--- src/rtl/regfile_stack_ctrl_if.sv ---
// Event handshake and command bus between the interrupt controller / mret decode
// and the stacked register file sequencer.
interface regfile_stack_ctrl_if #(
  parameter int unsigned PRIO_W = 3
);
  logic              i_enter_valid;
  logic [PRIO_W-1:0] i_enter_prio;
  logic              o_enter_ready;
  logic              i_exit_valid;
  logic              o_exit_ready;
  logic [1:0]        o_command;

  modport master (
    output i_enter_valid, i_enter_prio, i_exit_valid,
    input  o_enter_ready, o_exit_ready, o_command
  );

  modport slave (
    input  i_enter_valid, i_enter_prio, i_exit_valid,
    output o_enter_ready, o_exit_ready, o_command
  );
endinterface

--- src/rtl/regfile_stack_ctrl.sv ---
// Turns interrupt entry/return events into single-cycle push/pop commands for the
// stacked register file, tracking nesting depth and preempted priority levels.
module regfile_stack_ctrl #(
  parameter int unsigned DEPTH  = 4,
  parameter int unsigned PRIO_W = 3,
  localparam int unsigned DW    = $clog2(DEPTH + 1)
) (
  input  logic              i_clk,
  input  logic              i_reset,
  regfile_stack_ctrl_if.slave bus,
  output logic [DW-1:0]     o_depth,
  output logic [PRIO_W-1:0] o_cur_prio,
  output logic              o_busy,
  output logic              o_overflow,
  output logic              o_underflow,
  input  logic              i_err_clear
);

  localparam int unsigned IDX_W = (DEPTH > 1) ? $clog2(DEPTH) : 1;
  localparam logic [DW-1:0] DEPTH_V = DW'(DEPTH);

  localparam logic [1:0] CMD_NONE = 2'd0;
  localparam logic [1:0] CMD_PUSH = 2'd1;
  localparam logic [1:0] CMD_POP  = 2'd2;

  localparam logic [1:0] S_IDLE = 2'd0;
  localparam logic [1:0] S_PUSH = 2'd1;
  localparam logic [1:0] S_POP  = 2'd2;

  logic [1:0]        r_state;
  logic [1:0]        r_command;
  logic [DW-1:0]     r_depth;
  logic [PRIO_W-1:0] r_cur_prio;
  logic              r_busy;
  logic              r_overflow;
  logic              r_underflow;
  logic [PRIO_W-1:0] r_stack [DEPTH];

  logic              w_idle;
  logic              w_prio_higher;
  logic              w_enter_ok;
  logic              w_enter_take;
  logic              w_exit_ok;
  logic              w_exit_take;
  logic              w_ovf_set;
  logic              w_unf_set;
  logic [IDX_W-1:0]  w_push_idx;
  logic [IDX_W-1:0]  w_pop_idx;

  always_comb begin
    w_idle        = (r_state == S_IDLE);
    w_prio_higher = (bus.i_enter_prio > r_cur_prio);
    w_enter_ok    = w_idle && w_prio_higher && (r_depth < DEPTH_V);
    w_enter_take  = w_enter_ok && bus.i_enter_valid;
    // Entry wins a same-cycle collision; the return waits until after the push.
    w_exit_ok     = w_idle && (r_depth != '0) && !w_enter_take;
    w_exit_take   = w_exit_ok && bus.i_exit_valid;
    w_ovf_set     = w_idle && bus.i_enter_valid && w_prio_higher && (r_depth == DEPTH_V);
    w_unf_set     = w_idle && bus.i_exit_valid && (r_depth == '0);
    w_push_idx    = IDX_W'(r_depth);
    w_pop_idx     = IDX_W'(r_depth - DW'(1));
  end

  always_ff @(posedge i_clk or negedge i_reset) begin
    if (!i_reset) begin
      r_state    <= S_IDLE;
      r_command  <= CMD_NONE;
      r_depth    <= '0;
      r_cur_prio <= '0;
      r_busy     <= 1'b0;
    end else begin
      case (r_state)
        S_IDLE: begin
          if (w_enter_take) begin
            r_state    <= S_PUSH;
            r_command  <= CMD_PUSH;
            r_busy     <= 1'b1;
            r_cur_prio <= bus.i_enter_prio;
            r_depth    <= r_depth + DW'(1);
          end else if (w_exit_take) begin
            r_state    <= S_POP;
            r_command  <= CMD_POP;
            r_busy     <= 1'b1;
            r_cur_prio <= r_stack[w_pop_idx];
            r_depth    <= r_depth - DW'(1);
          end
        end
        S_PUSH, S_POP: begin
          r_state   <= S_IDLE;
          r_command <= CMD_NONE;
          r_busy    <= 1'b0;
        end
        default: begin
          r_state   <= S_IDLE;
          r_command <= CMD_NONE;
          r_busy    <= 1'b0;
        end
      endcase
    end
  end

  // Stack contents are don't-care after reset, so no reset branch here.
  always_ff @(posedge i_clk) begin
    if (w_enter_take) begin
      r_stack[w_push_idx] <= r_cur_prio;
    end
  end

  always_ff @(posedge i_clk or negedge i_reset) begin
    if (!i_reset) begin
      r_overflow  <= 1'b0;
      r_underflow <= 1'b0;
    end else begin
      if (w_ovf_set) begin
        r_overflow <= 1'b1;
      end else if (i_err_clear) begin
        r_overflow <= 1'b0;
      end
      if (w_unf_set) begin
        r_underflow <= 1'b1;
      end else if (i_err_clear) begin
        r_underflow <= 1'b0;
      end
    end
  end

  assign bus.o_enter_ready = w_enter_ok;
  assign bus.o_exit_ready  = w_exit_ok;
  assign bus.o_command     = r_command;
  assign o_depth           = r_depth;
  assign o_cur_prio        = r_cur_prio;
  assign o_busy            = r_busy;
  assign o_overflow        = r_overflow;
  assign o_underflow       = r_underflow;

endmodule
--- src/flat_wrapper.sv ---
// flat-port wrapper written by rule: the top's interface ports become plain ports
module regfile_stack_ctrl_flat 
#(
  parameter int unsigned DEPTH  = 4,
  parameter int unsigned PRIO_W = 3,
  localparam int unsigned DW    = $clog2(DEPTH + 1)
)
  (i_clk, i_reset, o_depth, o_cur_prio, o_busy, o_overflow, o_underflow, i_err_clear, bus_i_enter_valid, bus_i_enter_prio, bus_i_exit_valid, bus_o_enter_ready, bus_o_exit_ready, bus_o_command);
  regfile_stack_ctrl_if #(.PRIO_W(PRIO_W)) bus_i ();
  input  logic i_clk;
  input  logic i_reset;
  output logic [DW-1:0] o_depth;
  output logic [PRIO_W-1:0] o_cur_prio;
  output logic o_busy;
  output logic o_overflow;
  output logic o_underflow;
  input  logic i_err_clear;
  input wire logic [$bits(bus_i.i_enter_valid)-1:0] bus_i_enter_valid;
  input wire logic [$bits(bus_i.i_enter_prio)-1:0] bus_i_enter_prio;
  input wire logic [$bits(bus_i.i_exit_valid)-1:0] bus_i_exit_valid;
  output wire logic [$bits(bus_i.o_enter_ready)-1:0] bus_o_enter_ready;
  output wire logic [$bits(bus_i.o_exit_ready)-1:0] bus_o_exit_ready;
  output wire logic [$bits(bus_i.o_command)-1:0] bus_o_command;
  assign bus_i.i_enter_valid = bus_i_enter_valid;
  assign bus_i.i_enter_prio = bus_i_enter_prio;
  assign bus_i.i_exit_valid = bus_i_exit_valid;
  assign bus_o_enter_ready = bus_i.o_enter_ready;
  assign bus_o_exit_ready = bus_i.o_exit_ready;
  assign bus_o_command = bus_i.o_command;
  regfile_stack_ctrl #(.DEPTH(DEPTH), .PRIO_W(PRIO_W)) u_core (.i_clk(i_clk), .i_reset(i_reset), .bus(bus_i), .o_depth(o_depth), .o_cur_prio(o_cur_prio), .o_busy(o_busy), .o_overflow(o_overflow), .o_underflow(o_underflow), .i_err_clear(i_err_clear));
endmodule
--- config.mk ---
export PLATFORM = ihp-sg13g2
export DESIGN_NAME = regfile_stack_ctrl_flat
export DESIGN_NICKNAME = d
export VERILOG_FILES = /design/src/rtl/regfile_stack_ctrl_if.sv /design/src/rtl/regfile_stack_ctrl.sv /design/src/flat_wrapper.sv
export SDC_FILE = /design/constraint.sdc
export NUM_CORES = 1
export LEC_CHECK = 0
export CAP_MARGIN = 20
export CORE_AREA = 20 20 83 86
export CTS_CLUSTER_SIZE = 6
export DETAILED_ROUTE_END_ITERATION = 12
export DIE_AREA = 0 0 103 106
export DONT_BUFFER_PORTS = 1
export PLACE_DENSITY_LB_ADDON = 0.25
export SYNTH_ARGS = -nofsm -noshare
export SYNTH_HDL_FRONTEND = slang
export SYNTH_SLANG_ARGS = --single-unit
--- constraint.sdc ---
create_clock -name i_clk -period 2.1 [get_ports i_clk]
set_input_delay 0.105 -clock i_clk [delete_from_list [all_inputs] [get_ports i_clk]]
set_output_delay 0.105 -clock i_clk [all_outputs]
set_load 0.03 [all_outputs]
## Word-level counts from Yosys, hierarchy flattened

Memory sizes are Yosys's and may differ from the RTL's.
Cells that the tools add are included.

- Memories: 1
- Input port bits: 8
- RAM bits: 12
- Logic and storage cells: 47
- Bits in registers: 11

Memories:

| name | depth | bits a word | read ports | clocked after memory_dff | wr ports | RTL line | text |
|---|---|---|---|---|---|---|---|
| u_core.r_stack | 4 | 3 | 1 | 0 | 1 | regfile_stack_ctrl.sv:37 | `logic [PRIO_W-1:0] r_stack [DEPTH];` |

- Multiplexer cells: 15
- Reduce and logical (&&, ||, !) cells: 19
- $add $sub $neg: 2
- Equality and inequality tests: 2
- Magnitude comparators: 2

Operators by type and width:

| operator | number |
|---|---|
| 2-to-1 mux 3 bit | 4 |
| logical AND 1 bit | 11 |
| 2-to-1 mux 1 bit | 8 |
| 2-to-1 mux 2 bit | 3 |
| nonzero test 2 bit | 3 |
| adder 3 x 1 -> 3 bit, second input constant | 1 |
| equality test 3 bit, second input constant | 1 |
| greater-than comparator 3 bit | 1 |
| zero test 3 bit | 1 |
| less-than comparator 3 bit, second input constant | 1 |
| != test 3 bit, second input constant | 1 |
| nonzero test 3 bit | 1 |
| subtractor 3 x 1 -> 3 bit, second input constant | 1 |
| zero test 2 bit | 1 |
| AND reduction 2 bit | 1 |
| zero test 1 bit | 1 |

## Logic depth before layout (Yosys ltp)

Gate-level depths: netlist of the first run.

- Depth in word-level cells: 10
- Mapped depth: 7

## Least setup slack after synthesis of the first run

OpenSTA, ideal clock, no wires.

- Path kind: register to output
- From: register u_core.r_cur_prio[1] (netlist: u_core.o_cur_prio[1])
- To: output bus_o_exit_ready
- Required time: 1995 ps
- Arrival: 1178 ps
- Cell stages (with the launch flop): 6
- Path buffers: 1
- Setup slack: 817 ps
- Path through: dfrbpq_1 -> inv_1 -> o21ai_1 -> a21oi_2 -> buf_2 -> nor4_1

- Longest elaborated chain between the ends: 6

Ends and longest elaborated chain:

| item | RTL line | text |
|---|---|---|
| start, declared | regfile_stack_ctrl.sv:33 | `logic [PRIO_W-1:0] r_cur_prio;` |
| start signal, assigned | regfile_stack_ctrl.sv:78 | `r_cur_prio <= bus.i_enter_prio;` |
| start signal, assigned | regfile_stack_ctrl.sv:84 | `r_cur_prio <= r_stack[w_pop_idx];` |
| greater-than comparator 3 bit | regfile_stack_ctrl.sv:52 | `w_prio_higher = (bus.i_enter_prio > r_cur_prio);` |
| logical AND 1 bit (2 in series) | regfile_stack_ctrl.sv:53 | `w_enter_ok = w_idle && w_prio_higher && (r_depth < DEPTH_V);` |
| logical AND 1 bit | regfile_stack_ctrl.sv:54 | `w_enter_take = w_enter_ok && bus.i_enter_valid;` |
| zero test 1 bit | regfile_stack_ctrl.sv:56 | `w_exit_ok = w_idle && (r_depth != '0) && !w_enter_take;` |
| logical AND 1 bit | regfile_stack_ctrl.sv:56 |  |
| end, declared | flat_wrapper.sv:22 | `output wire logic [$bits(bus_i.o_exit_ready)-1:0] bus_o_exit_ready;` |

Every way passes these cells.

## Worst setup path in the final report of the first run

- From: register u_core.r_state[0]
- To: memory u_core.r_stack[3][2]

- Longest elaborated chain between the ends: 6

Ends and longest elaborated chain:

| item | RTL line | text |
|---|---|---|
| start, declared | regfile_stack_ctrl.sv:30 | `logic [1:0] r_state;` |
| start signal, assigned | regfile_stack_ctrl.sv:66 | `r_state <= S_IDLE;` |
| start signal, assigned | regfile_stack_ctrl.sv:75 | `r_state <= S_PUSH;` |
| start signal, assigned | regfile_stack_ctrl.sv:81 | `r_state <= S_POP;` |
| zero test 2 bit | regfile_stack_ctrl.sv:51 | `w_idle = (r_state == S_IDLE);` |
| logical AND 1 bit (2 in series) | regfile_stack_ctrl.sv:53 |  |
| logical AND 1 bit | regfile_stack_ctrl.sv:54 |  |
| 2-to-1 mux 1 bit | regfile_stack_ctrl.sv:104 | `if (w_enter_take) begin` |
| 2-to-1 mux 1 bit (not written as such) | regfile_stack_ctrl.sv:105 | `r_stack[w_push_idx] <= r_cur_prio;` |
| end, declared | regfile_stack_ctrl.sv:37 |  |

Every way passes these cells.

==> results of run 1 <==
[routing by layer]
metal | up-vias | track usage [%] | routed length, um
Metal1 | 393 | - | -
Metal2 | 337 | 11.91 | 1821
Metal3 | 6 | 7.044 | 1519
Metal4 | 0 | 0 | 23
Metal5 | - | 0 | 0
[sequential cells by signal, indices dropped and copies added (netlist names)]
name	count
u_core.r_state	2
u_core.o_underflow	1
u_core.o_cur_prio	3
u_core.o_depth	3
u_core.o_busy	1
u_core.r_stack	12
u_core.o_overflow	1
[cells by family (layout without fill, tap and decap cells)]
kind of cell | Yosys count | after routing
AND/OR/NAND/NOR | 28 | 28
flip-flops | 23 | 23
multiplexers | 18 | 18
AO/OA/AOI/OAI | 13 | 13
buffers and inverters | 9 | 24
XOR/XNOR | 2 | 2
other | 1 | 12
[worst paths after layout]
kind | start | endpoint | slack, ns
setup / recovery | u_core.r_state[0] | u_core.r_stack[3][2] | 0.65
hold / removal | i_err_clear | u_core.o_underflow | 0.02
setup reg to reg | u_core.r_state[0] | u_core.r_stack[3][2] | 0.65
hold reg to reg | u_core.r_stack[2][1] | u_core.r_stack[2][1] | 0.33
max in group asynchronous | i_reset | u_core.o_cur_prio[0] | 1.40
min in group asynchronous | i_reset | u_core.o_cur_prio[1] | 0.41
[stage by stage]
stage	util, %	cells
final	59.66	120
after global routing	59.66	120
after CTS	57.31	114
after detailed placement	55.10	106
after global placement	55.10	106
after floorplan	-	105
[layout by cell type, fill, tap and decap left out, types with 3 or more instances in the layout]
cell	n
inv_1	6
nand2b_1	3
mux4_1	3
dlygate4sd3_1	7
nand3_1	5
buf_2	5
tiehi	12
o21ai_1	6
nor2b_1	4
buf_1	6
a21oi_1	4
dfrbpq_1	23
nand2_1	4
mux2_1	15
[layout make-up]
cell class              instances  area, um2
repair buffers                 13      157.9
flip-flops and latches         23       1127
clock buffers                   5      45.36
clock inverters                 1      5.443
tie cells                      12      87.09
multi-input cells              61      802.0
fillers                       199       1522
inverters                       5      27.22
[report_power, final]
group          internal (mW)  switching (mW)
sequential             0.845           0.176
combinational          0.264           0.234
clock                 0.0491          0.0885
[critical path: cells and delay by family, from the launching register on]
kind | cells | cell delay [ns]
buf+inv | 1 | 0.19
flops | 1 | 0.28
compound gates | 1 | 0.17
mux | 1 | 0.18
simple gates | 3 | 0.50
[synthesized netlist by cell type]
master / count
buf_4: 1
and3_2: 1
nor4_1: 1
a22oi_1: 2
nor3_1: 2
a21oi_2: 1
nand2_1: 4
nand3b_1: 1
xnor2_1: 2
nor2_1: 2
inv_1: 5
nor2b_1: 4
nor2_2: 1
nand4_1: 1
dfrbpq_1: 23
or3_1: 1
buf_1: 2
nand3_1: 5
mux2_1: 15
nand2b_1: 3
o21ai_1: 6
and2_1: 2
a21oi_1: 4
mux4_1: 3
buf_2: 1
tiehi: 1
[repair_timing]
item                       CTS  global route
setup buffers                0             0
setup endpoints to repair    0             0
resized for setup            0             0
hold endpoints to repair    10             7
hold buffers                 2             5
==> metrics.txt, run 1 <==
first-pass GRT wire length=5.047 mm; total routed wirelength=between 3 and 4 mm; H-Tree Level Count=2; worst-path cell chain=nor2_2 > nand4_1 > a21oi_2 > buf_1 > nand3_1 > mux2_1; Syn Std Cell Area=between 2000 and 2500 um2; Worst VDD drop=between 0.003 and 0.004 V; Worst Tran Pin Value=approximately 0.33 ns; row count=16; mux share of post-synthesis cell area=between 15 and 20%; slew margin rel.=about 87%; die width=between 100 and 150 um; layout cell share with drive strength beyond 1=under 10%; Overflow after GRT=0; Final Instance Area=around 2300 um2; clk slew on worst S/H paths=~0.070 ns; Hold Crit Depth=2; DP HPWL=2.493 mm; Final Power=between 1.5 and 2 mW; drt drc=0; Well Taps=0; cell taking the most area after synthesis=dfrbpq_1; setup TNS=0 ns; crit start category=flop; max-slew violation count=0; Pre-antenna DRT Iters=2; synthesis-stage register bit count=23; Setup-failing EPs final=0; pre-CTS setup slack=between 0.6 and 0.7 ns; CP max stage cell=dfrbpq_1; vias per cell=between 6 and 7; Area Growth Syn to Fin=12.51%; DRT iter0 DRCs=59; YS warnings=1; FF-to-FF path depth=6; max incr delay on CP=between 0.2 and 0.3 ns; complex-gate fraction of the synthesized area=under 10%; Starting Density=between 50% and 60%; clock sinks=23; Setup Crit Path Kind=reg2reg; CTS tree=done; final worst slack=between 0.6 and 0.7 ns; Max Fanout on Critical Path=8; DP Area=approximately 2100 um2; Wirelength per Cell=approximately 28 um; GRT Total Usage=4.556%; Core Area=~3800 um2; Boundary Pins=21; Seq/Total Area, Yosys=between 50% and 60%; RD Place Congestion=about 0.50; status=finished, final reports clean; clk buf depth=2; worst path required time=2.18 ns; Crit path arrival time=1.53 ns; DIE AREA=10920 um2; Simple-Gate Fraction of Synth Area=12.97%; min cycle time layout=around 1.4 ns; Hold Path Class=in2reg; RSZ-0062 raised after global routing=false; vias in the first global route=735; routed via count=approximately 740; Port Buf Inserts=0; Leak Pwr=around 110 nW; xor and xnor fraction of the mapped netlist area=1.451%; Die Y=106 um; synthesized instance count=94; top-area cell type share of the netlist area=between 50 and 60%; max-fanout violation count=0; Final Hold Fails=0; Root Buffer=buf_2; fin crit share=68.96%; ANT cells=0; pwr dens=about 740 nW/um2; WHS=0.02476 ns; Final ANT Viol Nets=0; main combinational cell family by area after synthesis=multiplexers; Critical Path Sink Type=flop; fin nets=around 130; largest net degree at the start of global routing=10; largest cells by area after synthesis=dfrbpq_1 56%, mux2_1 14%, mux4_1 5.7%, o21ai_1 2.7%, nand3_1 2.3%; total of max-cap violations=0; Highest Clock Rate=just under 0.7 GHz; TritonCTS Buffers=5; antenna violations before repair=0; synthesized area per cell=approximately 21 um2; post-synthesis cell type count=26; Worst-Skew Late Latency=0.20 ns; clock skew=approximately 0.012 ns
Power figures use the tool's default switching activity.
==> run 2, diff against run 1 <==
- ABC_AREA: default -> 1
- clock period: 2.1 -> 1.45 ns (I/O delays scaled with it)
==> metrics.txt, run 2 <==
status=finished, final reports clean (unchanged); CTS tree=done (unchanged); post-cts repair resize count=0 (unchanged); Final Non-Filler Cells=172 (was 120); max-slew violation count=0 (unchanged); prevailing post-synth register cell=dfrbpq_1 (unchanged); GRT Total Usage=5.250% (was 4.556%); Max Fanout on Critical Path=8 (unchanged); clk slew on worst S/H paths=0.07 ns (about the same); vias in the first global route=974 (was 735); Core Area=3774 um2 (unchanged); commonest non-fill, non-tap cell in the layout=nand2_1 (was dfrbpq_1); H-Tree Level Count=2 (unchanged); ANT cells=0 (unchanged); Syn Std Cell Area=2128 um2 (was 2001 um2); die width=103 um (unchanged); RSZ-0062 raised after global routing=false (unchanged); Root Buffer=buf_2 (unchanged); row count=16 (unchanged); DRT iter0 DRCs=43 (was 59); layout cell share with drive strength beyond 1=10.47% (was 6.667%); Setup Crit Path Kind=reg2out (was reg2reg); WHS=0.008356 ns (was 0.02476 ns); commonest cells after routing, fill and taps aside=42 x nand2_1, 23 x dfrbpq_1, 16 x inv_1 (was 23 x dfrbpq_1, 15 x mux2_1, 12 x tiehi); Final Hold Fails=0 (unchanged); Starting Density=56.39% (was 53.03%); Well Taps=0 (unchanged); max-fanout violation count=0 (unchanged); Hold Path Class=in2reg (unchanged); WL Metal3=1.650 mm (was 1.519 mm); Worst Tran Pin Value=0.2606 ns (was 0.3289 ns); Setup-failing EPs final=0 (unchanged); pwr dens=1002 nW/um2 (was 736.2 nW/um2); Die Y=106 um (unchanged); Final Instance Area=2350 um2 (was 2252 um2); Overflow after GRT=0 (unchanged); Worst-Skew Late Latency=0.20 ns (about the same); max reg flops=12 (unchanged); routed via count=997 (was 736); post-synthesis cell type count=21 (was 26); min cycle time layout=approximately 1.3 ns; fin crit share=89.54%; Seq. cell area=1127 um2 (unchanged); fin nets=181 (was 129); Area Growth Syn to Fin=10.40% (was 12.51%); Top reg by flops=u_core.r_stack (unchanged); Metal4 wire length=141 um (was 23 um); synthesized instance count=146 (was 94); Critical Path Sink Type=output port (was flop); crit start category=flop (unchanged); largest net degree at the start of global routing=12 (was 10); Final ANT Viol Nets=0 (unchanged); Highest Clock Rate=between 0.7 and 0.8 GHz; Metal2 wire length=2.004 mm (was 1.821 mm); Post-synth top cells=42 x nand2_1, 23 x dfrbpq_1, 15 x inv_1 (was 23 x dfrbpq_1, 15 x mux2_1, 6 x o21ai_1); worst path required time=1.38 ns (was 2.18 ns); largest cells by area after synthesis=dfrbpq_1 53%, nand2_1 14%, o21ai_1 6.0%, nor2_1 4.1%, inv_1 3.8% (was dfrbpq_1 56%, mux2_1 14%, mux4_1 5.7%, o21ai_1 2.7%, nand3_1 2.3%); footprint of the multi-input gates=870.9 um2 (was 802.0 um2); clock sinks=23 (unchanged); cell taking the most area after synthesis=dfrbpq_1 (unchanged); vias per cell=5.797 (was 6.133); Seq/Total Area, Yosys=52.94% (was 56.30%); first-pass GRT wire length=6.192 mm (was 5.047 mm); Wirelength per Cell=22.06 um (was 28.03 um); top-area cell type share of the netlist area=52.94% (was 56.30%); Port Buf Inserts=0 (unchanged); clock skew=0.007833 ns (was 0.01179 ns); total of max-cap violations=0 (unchanged); setup TNS=0 ns (unchanged); antenna violations before repair=0 (unchanged); drt drc=0 (unchanged); total routed wirelength=3.795 mm (was 3.364 mm); slew margin rel.=89.60% (was 86.88%); TritonCTS Buffers=5 (unchanged); YS warnings=1 (unchanged); DP HPWL=3.024 mm (was 2.493 mm); most frequent cell after synthesis=nand2_1 (was dfrbpq_1); Fill cells=217 (was 199); DP Area=2243 um2 (was 2079 um2); Pre-antenna DRT Iters=4 (was 2); clk buf depth=2 (unchanged); Crit path arrival time=1.23 ns (was 1.53 ns); Final Power=2.353 mW (was 1.658 mW); Boundary Pins=21 (unchanged); DIE AREA=10920 um2 (unchanged); RD Place Congestion=0.4912 (was 0.4965); Leak Pwr=96.50 nW (was 105.7 nW); synthesized area per cell=14.58 um2 (was 21.29 um2); Placed Instances=162 (was 106); Worst VDD drop=0.006655 V (was 0.003581 V); synthesis-stage register bit count=23 (unchanged)
-- run 2: report_power, final --
group | switching [mW] | total, mW | internal (mW)
logic | 0.513 | 0.761 | 0.248
registers | 0.183 | 1.39 | 1.21
clock network | 0.130 | 0.201 | 0.0712
-- run 2: layout make-up --
| class | instances | area share [%] |
|---|---|---|
| sequential | 23 | 47.95 |
| multi-input combinational | 102 | 37.07 |
| timing repair buffer | 11 | 4.556 |
| inverter | 18 | 4.556 |
| tie | 12 | 3.707 |
| clock buffer | 5 | 1.931 |
| clock inverter | 1 | 0.2317 |
-- run 2: stage by stage --
stage | worst slack, ns | utilization [%]
after floorplan | 0.4270 | -
after global placement | 0.2624 | 59.42
after detailed placement | 0.2146 | 59.42
after CTS | 0.1216 | 61.63
after global routing | 0.02167 | 62.26
final | 0.1517 | 62.26
-- run 2: path summary, 6_finish.rpt --
| kind | start | end | slack, ns | depth (start not counted) |
|---|---|---|---|---|
| worst max-delay path | u_core.o_cur_prio[2] | bus_o_exit_ready | 0.15 | 7 |
| worst min-delay path | i_err_clear | u_core.o_underflow | 0.008 | 2 |
| worst max register to register | u_core.o_cur_prio[2] | u_core.r_stack[3][2] | 0.20 | 7 |
| worst min register to register | u_core.r_stack[2][0] | u_core.r_stack[2][0] | 0.31 | 2 |
| max in group asynchronous | i_reset | u_core.o_depth[1] | 0.70 | 2 |
| min in group asynchronous | i_reset | u_core.o_cur_prio[2] | 0.41 | 1 |
-- run 2: worst max-delay path, cell delays in order, from the launching register on --
cell      delay (ns)
dfrbpq_1        0.30
inv_4           0.08
nor2_1          0.06
nor2_2          0.08
nand3_1         0.10
nor2_2          0.18
nor3_1          0.08
buf_1           0.15
-- run 2: timing repair --
action                                  in CTS  in global routing
endpoints found under the setup margin       0                  0
setup buffers                                0                  0
hold endpoints to repair                    12                  1
hold buffers                                 2                  1
-- run 2: logic make-up (layout without fill, tap and decap cells) --
group,Yosys count,in the layout,synth area share (%)
compound gates,21,21,9.286
xor+xnor,2,2,1.364
buf+inv,20,35,5.798
flops,23,23,52.94
other cells,1,12,0.3410
simple gates,79,79,30.27
-- run 2: metal layers --
layer / vias to the layer above / part of all wire, % / track usage, %
Metal1: 527 / - / -
Metal4: 0 / 3.7 / 0.1839
Metal2: 445 / 53 / 13.70
Metal3: 25 / 43 / 7.999
Metal5: - / 0 / 0
==> run 3, diff against run 2 <==
- clock period: 1.45 -> 1.3 ns (I/O delays scaled with it)
==> metrics.txt, run 3 (synthesis results as in run 2) <==
Well Taps=0 (unchanged); max-slew violation count=0 (unchanged); fin nets=185 (was 181); clock skew=0.005178 ns (was 0.007833 ns); clk buf depth=2 (unchanged); crit path launch=u_core.o_cur_prio[2] (unchanged); Top reg by flops=u_core.r_stack (unchanged); commonest cells after routing, fill and taps aside=42 x nand2_1, 23 x dfrbpq_1, 16 x inv_1 (unchanged); Hold Path Class=in2reg (unchanged); status=finished, final reports clean (unchanged); total of max-cap violations=0 (unchanged); worst path required time=1.24 ns (was 1.38 ns); row count=16 (unchanged); DP HPWL=2.797 mm (was 3.024 mm); Worst-Skew Late Latency=0.20 ns (about the same); Crit path arrival time=1.12 ns (was 1.23 ns); max reg flops=12 (unchanged); Root Buffer=buf_2 (unchanged); reg2reg setup slack=0.13 ns (was 0.20 ns); H-Tree Level Count=2 (unchanged); FF-to-FF path depth=6 (was 7); Final ANT Viol Nets=0 (unchanged); vias in the first global route=998 (was 974); pwr dens=1102 nW/um2 (was 1002 nW/um2); TritonCTS Buffers=5 (unchanged); CTS tree=done (unchanged); vias per cell=5.739 (was 5.797); RR Startpoint=u_core.o_depth[0] (was u_core.o_cur_prio[2]); Die Y=106 um (unchanged); antenna violations before repair=0 (unchanged); fin crit share=around 90%; Port Buf Inserts=0 (unchanged); routed via count=1010 (was 997); max-fanout violation count=0 (unchanged); Final Hold Fails=0 (unchanged); Core Area=3774 um2 (unchanged); setup TNS=0 ns (unchanged); GRT Total Usage=4.913% (was 5.250%); ANT cells=0 (unchanged); die width=103 um (unchanged); crit start category=flop (unchanged); WHS=0.02729 ns (was 0.008356 ns); first-pass GRT wire length=5.745 mm (was 6.192 mm); Boundary Pins=21 (unchanged); DRT iter0 DRCs=49 (was 43); Worst Tran Pin Value=0.3577 ns (was 0.2606 ns); Setup crit end=bus_o_exit_ready (unchanged); Setup Crit Path Kind=reg2out (unchanged); clock sinks=23 (unchanged); Overflow after GRT=0 (unchanged); Worst VDD drop=0.009719 V (was 0.006655 V); Critical Path Sink Type=output port (unchanged); Wirelength per Cell=21.11 um (was 22.06 um); reg2reg end=u_core.o_depth[0] (was u_core.r_stack[3][2]); min cycle time layout=approximately 1.2 ns; DIE AREA=10920 um2 (unchanged); RD Place Congestion=0.4858 (was 0.4912); RSZ-0062 raised after global routing=false (unchanged); drt drc=0 (unchanged); commonest non-fill, non-tap cell in the layout=nand2_1 (unchanged); Max Fanout on Critical Path=8 (unchanged); total routed wirelength=3.715 mm (was 3.795 mm); Setup-failing EPs final=0 (unchanged); clk slew on worst S/H paths=0.06 ns (was 0.07 ns); Leak Pwr=94.07 nW (was 96.50 nW); Area Growth Syn to Fin=12.19% (was 10.40%); Pre-antenna DRT Iters=4 (unchanged); layout cell share with drive strength beyond 1=10.23% (was 10.47%); Starting Density=56.39% (unchanged); slew margin rel.=85.73% (was 89.60%); largest net degree at the start of global routing=12 (unchanged); Hold Startpoint=bus_i_enter_valid (was i_err_clear); Highest Clock Rate=approximately 0.84 GHz
[run 3: how the worst min path moves through the flow]
stage | slack [ns] | to | depth (start not counted)
after floorplan | 0.15 | u_core.o_overflow | 1
after global placement | 0.15 | u_core.o_overflow | 1
after detailed placement | 0.16 | u_core.o_overflow | 1
after CTS | 0.001 | u_core.o_cur_prio[1] | 2
after global routing | 0.01 | u_core.r_state[0] | 2
final | 0.03 | u_core.r_state[0] | 2
[run 3: metal layers]
layer / global-route usage, % / vias up / wire length, um
Metal5: 0 / - / 0
Metal3: 7.801 / 31 / 1634
Metal2: 12.55 / 448 / 1918
Metal4: 0 / 0 / 163
Metal1: - / 531 / -
[run 3: layout make-up]
type | count | area, um2
inverters | 18 | 107.1
tie cells | 12 | 87.09
flip-flops and latches | 23 | 1127
clock buffers | 5 | 45.36
fillers | 212 | 1386
multi-input cells | 102 | 870.9
clock inverters | 1 | 5.443
repair buffers | 15 | 145.2
[run 3: timing repair]
action,in CTS,in global routing
setup endpoints to repair,0,0
hold endpoints to repair,14,1
setup buffers,0,0
gates resized for setup,0,0
hold buffers,3,1
[run 3: stage by stage]
| step | area, um2 | util, % | worst slack, ns | power (mW) | std cells |
|---|---|---|---|---|---|
| 2_1_floorplan | 2208 | - | 0.2770 | 2.180 | 157 |
| 3_3_place_gp | 2264 | 60.00 | 0.1323 | 2.407 | 165 |
| 3_5_place_dp | 2264 | 60.00 | 0.1442 | 2.420 | 165 |
| 4_1_cts | 2364 | 62.64 | 0.1062 | 2.642 | 174 |
| 5_1_grt | 2388 | 63.27 | 0.009469 | 2.790 | 176 |
| 6_report | 2388 | 63.27 | 0.1124 | 2.631 | 176 |
[run 3: worst max-delay path, cell delays in order, from the launching register on]
cell and delay, ns:
dfrbpq_1 0.23, inv_4 0.06, nor2_1 0.05, nor2_2 0.07, nand3_1 0.11, nor2_2 0.18, nor3_1 0.07, buf_1 0.15
[run 3: power breakdown]
group	switching, mW	internal (mW)
clock network	0.141	0.0792
registers	0.165	1.35
logic	0.608	0.289
